<file path="src/rtl/pc_unit.sv">
// Program-counter generator for the fetch front end: stepped PC, stall hold, redirect buffering.
// Define PC_UNIT_TRAP_EN to add the trap input, trap vector and misaligned-target trapping.
module pc_unit #(
  parameter int unsigned       ADDR_W     = 32,
  parameter int unsigned       STEP       = 4,
  parameter logic [ADDR_W-1:0] RESET_ADDR = '0
`ifdef PC_UNIT_TRAP_EN
  ,
  parameter logic [ADDR_W-1:0] TRAP_ADDR  = ADDR_W'(32'h0000_0100)
`endif
) (
  input  logic              clk_i_PCU,
  input  logic              reset_i_PCU,
  input  logic              stall_i_PCU,
  input  logic              redirect_valid_i_PCU,
  input  logic [ADDR_W-1:0] redirect_addr_i_PCU,
`ifdef PC_UNIT_TRAP_EN
  input  logic              trap_valid_i_PCU,
  output logic              misalign_o_PCU,
`endif
  output logic [ADDR_W-1:0] pc_addr_o_PCU,
  output logic              chip_enable_o_PCU,
  output logic              pending_o_PCU
);

  typedef enum logic [1:0] {StOff, StRun, StHold} state_e;

  localparam logic [ADDR_W-1:0] StepW     = ADDR_W'(STEP);
  localparam logic [ADDR_W-1:0] AlignMask = ~(StepW - 1'b1);

  state_e            r_state, w_state_nxt;
  logic [ADDR_W-1:0] r_pc, w_pc_nxt;
  logic              r_ce, w_ce_nxt;
  logic              r_pending, w_pending_nxt;
  logic [ADDR_W-1:0] r_pend_addr, w_pend_addr_nxt;
  logic [ADDR_W-1:0] w_tgt, w_next_pc;
`ifdef PC_UNIT_TRAP_EN
  logic              r_pend_trap, w_pend_trap_nxt;
  logic              r_misalign, w_misalign_nxt;
  logic              w_tgt_chk, w_mis;
`endif

  // Target selection; later assignments take priority over earlier ones.
  always_comb begin
    w_tgt = r_pc + StepW;
`ifdef PC_UNIT_TRAP_EN
    w_tgt_chk = 1'b0;
    if (r_pending) begin
      w_tgt     = r_pend_addr;
      w_tgt_chk = 1'b1;
    end
    if (redirect_valid_i_PCU) begin
      w_tgt     = redirect_addr_i_PCU;
      w_tgt_chk = 1'b1;
    end
    if (trap_valid_i_PCU) begin
      w_tgt     = TRAP_ADDR;
      w_tgt_chk = 1'b0;
    end
    w_mis     = w_tgt_chk && (|(w_tgt & ~AlignMask));
    w_next_pc = w_mis ? TRAP_ADDR : w_tgt;
`else
    if (r_pending) w_tgt = r_pend_addr;
    if (redirect_valid_i_PCU) w_tgt = redirect_addr_i_PCU;
    w_next_pc = w_tgt & AlignMask;
`endif
  end

  always_comb begin
    w_state_nxt     = r_state;
    w_pc_nxt        = r_pc;
    w_ce_nxt        = r_ce;
    w_pending_nxt   = r_pending;
    w_pend_addr_nxt = r_pend_addr;
`ifdef PC_UNIT_TRAP_EN
    w_pend_trap_nxt = r_pend_trap;
    w_misalign_nxt  = 1'b0;
`endif
    case (r_state)
      StOff: begin
        w_state_nxt = StRun;
        w_ce_nxt    = 1'b1;
      end
      StRun, StHold: begin
        if (stall_i_PCU) begin
          w_state_nxt = StHold;
`ifdef PC_UNIT_TRAP_EN
          // A buffered trap is sticky against later redirects in the same stall.
          if (trap_valid_i_PCU) begin
            w_pending_nxt   = 1'b1;
            w_pend_addr_nxt = TRAP_ADDR;
            w_pend_trap_nxt = 1'b1;
          end else if (redirect_valid_i_PCU && !r_pend_trap) begin
            w_pending_nxt   = 1'b1;
            w_pend_addr_nxt = redirect_addr_i_PCU;
          end
`else
          if (redirect_valid_i_PCU) begin
            w_pending_nxt   = 1'b1;
            w_pend_addr_nxt = redirect_addr_i_PCU;
          end
`endif
        end else begin
          w_state_nxt   = StRun;
          w_pc_nxt      = w_next_pc;
          w_pending_nxt = 1'b0;
`ifdef PC_UNIT_TRAP_EN
          w_pend_trap_nxt = 1'b0;
          w_misalign_nxt  = w_mis;
`endif
        end
      end
      default: w_state_nxt = StOff;
    endcase
  end

  always_ff @(posedge clk_i_PCU or negedge reset_i_PCU) begin
    if (!reset_i_PCU) begin
      r_state     <= StOff;
      r_pc        <= RESET_ADDR;
      r_ce        <= 1'b0;
      r_pending   <= 1'b0;
      r_pend_addr <= '0;
`ifdef PC_UNIT_TRAP_EN
      r_pend_trap <= 1'b0;
      r_misalign  <= 1'b0;
`endif
    end else begin
      r_state     <= w_state_nxt;
      r_pc        <= w_pc_nxt;
      r_ce        <= w_ce_nxt;
      r_pending   <= w_pending_nxt;
      r_pend_addr <= w_pend_addr_nxt;
`ifdef PC_UNIT_TRAP_EN
      r_pend_trap <= w_pend_trap_nxt;
      r_misalign  <= w_misalign_nxt;
`endif
    end
  end

  assign pc_addr_o_PCU     = r_pc;
  assign chip_enable_o_PCU = r_ce;
  assign pending_o_PCU     = r_pending;
`ifdef PC_UNIT_TRAP_EN
  assign misalign_o_PCU    = r_misalign;
`endif

endmodule

</file>
<file path="config.mk">
export PLATFORM = ihp-sg13g2
export DESIGN_NAME = pc_unit
export DESIGN_NICKNAME = d
export VERILOG_FILES = /design/src/rtl/pc_unit.sv
export SDC_FILE = /design/constraint.sdc
export NUM_CORES = 1
export LEC_CHECK = 0
export BUFFER_PORTS_ARGS = -buffer_cell sg13g2_buf_2
export CORE_ASPECT_RATIO = 2
export CORE_MARGIN = 20
export CORE_UTILIZATION = 45
export DETAILED_ROUTE_END_ITERATION = 16
export GPL_ROUTABILITY_DRIVEN = 0
export PLACE_DENSITY = 0.78
export RECOVER_POWER = 50
export SLEW_MARGIN = 30
export SYNTH_ARGS = -nofsm -noshare
export SYNTH_HDL_FRONTEND = slang
export SYNTH_SLANG_ARGS = --single-unit
</file>
<file path="constraint.sdc">
create_clock -name clk_i_PCU -period 1.5 [get_ports clk_i_PCU]
set_input_delay 0.3 -clock clk_i_PCU [delete_from_list [all_inputs] [get_ports clk_i_PCU]]
set_output_delay 0.3 -clock clk_i_PCU [all_outputs]
set_load 0.005 [all_outputs]
</file>
### Word level (Yosys, flattened, before mapping)

Cells that the tools add are included.

* input bits: 36
* word-level logic and storage cells: 21
* bits in registers: 66
* output and inout port bits: 34

* reductions and logical operators: 5
* bitwise gates (word level): 1
* add/sub/neg operators: 1
* equality and inequality tests: 3
* multiplexer cells: 6

Operator list (number)
* $mux W32: 2
* $add A32 B3 Y32 const B: 1
* $pmux W2 S2: 1
* $reduce_and A2 Y1: 2
* $reduce_and A3 Y1: 1
* $eq A2 B1 Y1 const B: 1
* $eq A2 B2 Y1 const B: 1
* $logic_not A2 Y1: 1
* $mux W1: 2
* $mux W2: 1
* $ne A2 B1 Y1 const B: 1
* $reduce_or A2 Y1: 1
* $not A1 Y1: 1

### Longest topological paths before layout

* depth after elaboration: 3
* mapped depth: 7
* gate-level depth less buffers: 5

### Worst setup path after synthesis

No wires, ideal clock.

* kind: reg-to-reg
* from: register r_pc[14] (netlist: pc_addr_o_PCU[14])
* to: register r_pc[24] (netlist: pc_addr_o_PCU[24])
* period minus slack after synthesis: 1357 ps
* path buffers: 0
* setup time: 119 ps
* required time: 1381 ps
* stages on the path, launching flop included: 6
* setup slack: 143 ps
* arrival: 1238 ps
* path through: dfrbpq_1 -> nand4_1 -> nor4_2 -> nand3_1 -> a21o_1 -> a21o_1

* longest elaborated chain between the ends: 3

Ends and longest elaborated chain
* start, declared: line 32 `logic [ADDR_W-1:0] r_pc, w_pc_nxt;`
* start signal, assigned: line 130 `r_pc <= w_pc_nxt;`
* $add A32 B3 Y32: line 45 `w_tgt = r_pc + StepW;`
* $mux W32: line 63 `if (r_pending) w_tgt = r_pend_addr;`
* $mux W32: line 64 `if (redirect_valid_i_PCU) w_tgt = redirect_addr_i_PCU;`

No other way between the ends.
A chain may end at the register's enable or synchronous reset.

### Worst setup path in the final report

* from: register r_pc[5] (netlist: pc_addr_o_PCU[5])
* to: register r_pc[22] (netlist: pc_addr_o_PCU[22])

Same word-level chain as after synthesis.

==> results.toml <==
[run_status]
status = "complete, but fails checks"
violations = "max-fanout violations"

[setup_path]
critPathRequiredTime_ps = 1680
start_kind = "flop"
cpPeakStageDelay_ps = 220
r2r-start = "pc_addr_o_PCU[5]"
arrival_ps = 1550
cp_top_family = "buffers and inverters"
crit_type = "flop to flop"
crit_chain = "nand4_1 -> buf_1 -> nor3_2 -> buf_4 -> buf_1 -> nand3_1 -> a21o_1 -> a21o_1"
cp_num_buf_inv = 3
path_depth = 8
crit_path_top_delay_cell = "dfrbpq_1"
worstRegToRegCells = 8
critPathLaunch = "pc_addr_o_PCU[5]"
cp_max_fo = 8
cp-end-kind = "flop"

[die]
dieArea_um2 = 25910
start_util = 0.4679
taps = 0
pin_count = 70
die_y_um = 208.5
std_cell_rows = 43
coreArea_um2 = 13650
die_x_um = 124.3

[sta]
final.period_utilization = 0.9166
drv_fanout = 1
final_max_slew_viol_count = 0
fin_tns_setup_ps = 0
setup_slack_ps = 125.1
rsz0062_at_grt = "no"
hold_viol_final = 0
fin_skew_ps = 7.830
slew_headroom = 0.8423
period_minus_slack_ps = 1375
timing.hold.ws_ps = 184.6
worst_pin_slew_ps = 395.5
setup_viol = 0
max_freq_mhz = 727.3

[final_layout]
final_nets = 540
num_antenna_cells = 0
syn2layout_area_growth_pct = 26.07
utilization = 0.5899
drive_gt1_frac = 0.1653

[yosys]
synthMostInstantiatedCell = "dfrbpq_1"
yosys_register_bits = 64
synth_cell_types = 29
synthFlopType = "dfrbpq_1"
yosysTopAreaCellShare = 0.4908
synth_area_um2 = 6389
yosysSeqAreaShare = 0.4908
synth_top_area_cell = "dfrbpq_1"
synth_area_leaders = "dfrbpq_1 49%, mux2_1 8.8%, o21ai_1 5.5%"
syn_avg_cell_area_um2 = 16.90
synth_warnings = 1
syn_inst = 378
synthTopCellsByCount = "64 x dfrbpq_1, 39 x o21ai_1, 34 x a21oi_1, 31 x mux2_1, 24 x buf_1"

[global_route]
grt_overflow = 0
grt_pass1_vias = 3374
antenna_found_initial = 0
grt_max_degree = 17
grt_pass1_wl_um = 22760
grtUsageTotal = 0.08079

[drt]
drc = 0
dr.pass1.iters = 5
wirelength_um = 14680
vias = 3390
wl_metal3_um = 5494
final_antenna_net_count = 0
viasPerCell = 6.753
dr.max_layer_used = "Metal4"
drt_iter0_drc = 199
wl_metal2_um = 8135
post_drt_wl_per_cell_um = 29.24
wl_metal4_um = 1049

[pwr]
max-vdd-ir-drop_v = 0.01215
switching_share = 0.2640
leakage_nw = 403.7
power_mw = 8.286
power.internal_mw = 6.098
powerDensity_nw_per_um2 = 1029
power_frac_comb = 0.268
power_frac_seq = 0.468
p_switching_mw = 2.188
clockPowerShare = 0.264

[cts]
path_clk_slew_ps = 30
h-tree-depth = 4
cts_max_path_buffers = 2
postCtsSetupRepairBufs = 0
cts_tree = "done"
cts-root-buf = "buf_8"
cts-buffers-inserted = 17
cts_sinks = 64
clkLatencyLatePin_ps = 300
postCtsHoldBufs = 0

[placement]
port_buffers = 65
dp_slack_ps = 128.6
dp_hpwl_um = 11570

[run]
max_cap_violations = 0

[min_path]
min-delay-start = "stall_i_PCU"
hp-class = "input port to flop"
holdPathStages = 2
==> stage by stage <==
step	cell area (µm²)	instances
2_1_floorplan	6396	379
3_3_place_gp	7325	485
3_5_place_dp	7325	485
4_1_cts	8074	502
5_1_grt	8054	502
6_report	8054	502
==> worst register-to-register path, stage delays in order, from the launching register on <==
cell	delay [ps]
dfrbpq_1	220
nand4_1	140
buf_1	170
nor3_2	130
buf_4	150
buf_1	120
nand3_1	80
a21o_1	130
a21o_1	120
==> power groups by stage <==
stage	clock network, mW	registers (mW)	logic (mW)
after global placement	0	3.87	2.18
after global routing	2.28	3.96	2.47
after floorplan	0	3.83	1.33
after detailed placement	0	3.90	2.24
after CTS	2.21	3.89	2.26
final	2.19	3.88	2.22
==> final timing paths <==
| path | end | slack, ps |
|---|---|---|
| max reg2reg | pc_addr_o_PCU[22] | 130 |
| max in group asynchronous | r_pend_addr[29] | 660 |
| min reg2reg | r_pend_addr[13] | 290 |
| min in group asynchronous | pc_addr_o_PCU[28] | 320 |
| min | r_state[0] | 180 |
| max | pc_addr_o_PCU[22] | 130 |
==> per-layer routing <==
metal   GRT usage  up-vias
Metal5          0        -
Metal1          -     1678
Metal4   0.004994        0
Metal2     0.2365     1562
Metal3     0.1016      150
==> final cells by class <==
class	instances	area (µm²)
Clock buffer	17	749.3
Fill cell	725	5599
Inverter	20	108.9
Multi-Input combinational cell	268	2961
Sequential cell	64	3135
Tie cell	2	14.52
Timing Repair Buffer	131	1085
==> flip-flops by register name, summed over array words and instances (netlist names) <==
| signal | cells |
|---|---|
| pc_addr_o_PCU | 30 |
| r_state | 2 |
| chip_enable_o_PCU | 1 |
| pending_o_PCU | 1 |
| r_pend_addr | 30 |
==> logic make-up (layout without fill, tap and decap cells) <==
group           Yosys count  count (layout)  share of synthesized area
flops                    64              64                     0.4908
simple gates            109             109                     0.1608
other cells               1               2                   0.001136
compound gates          115             115                     0.1839
buf+inv                  45             168                    0.04573
mux                      31              31                    0.08805
xor+xnor                 13              13                    0.02954
==> cell usage in the layout, fill, tap and decap left out, drive strengths merged <==
cell type  instances
buf              148
xor2               6
nor2              21
and3               5
and2               7
nand4             12
a21o              13
nand2             18
mux2              31
nand3             18
or3                1
dfrbpq            64
or2                1
a221oi             9
nor4               6
tielo              2
nand2b             7
nand3b             1
o21ai             39
a22oi             20
a21oi             34
and4               4
xnor2              7
inv               20
nor3               4
nor2b              4
==> repair_timing <==
action | CTS | global route
gates resized for setup | 0 | 1
endpoints found under the hold margin | 0 | 0
setup endpoints to repair | 0 | 4
Power figures use the tool's default switching activity.
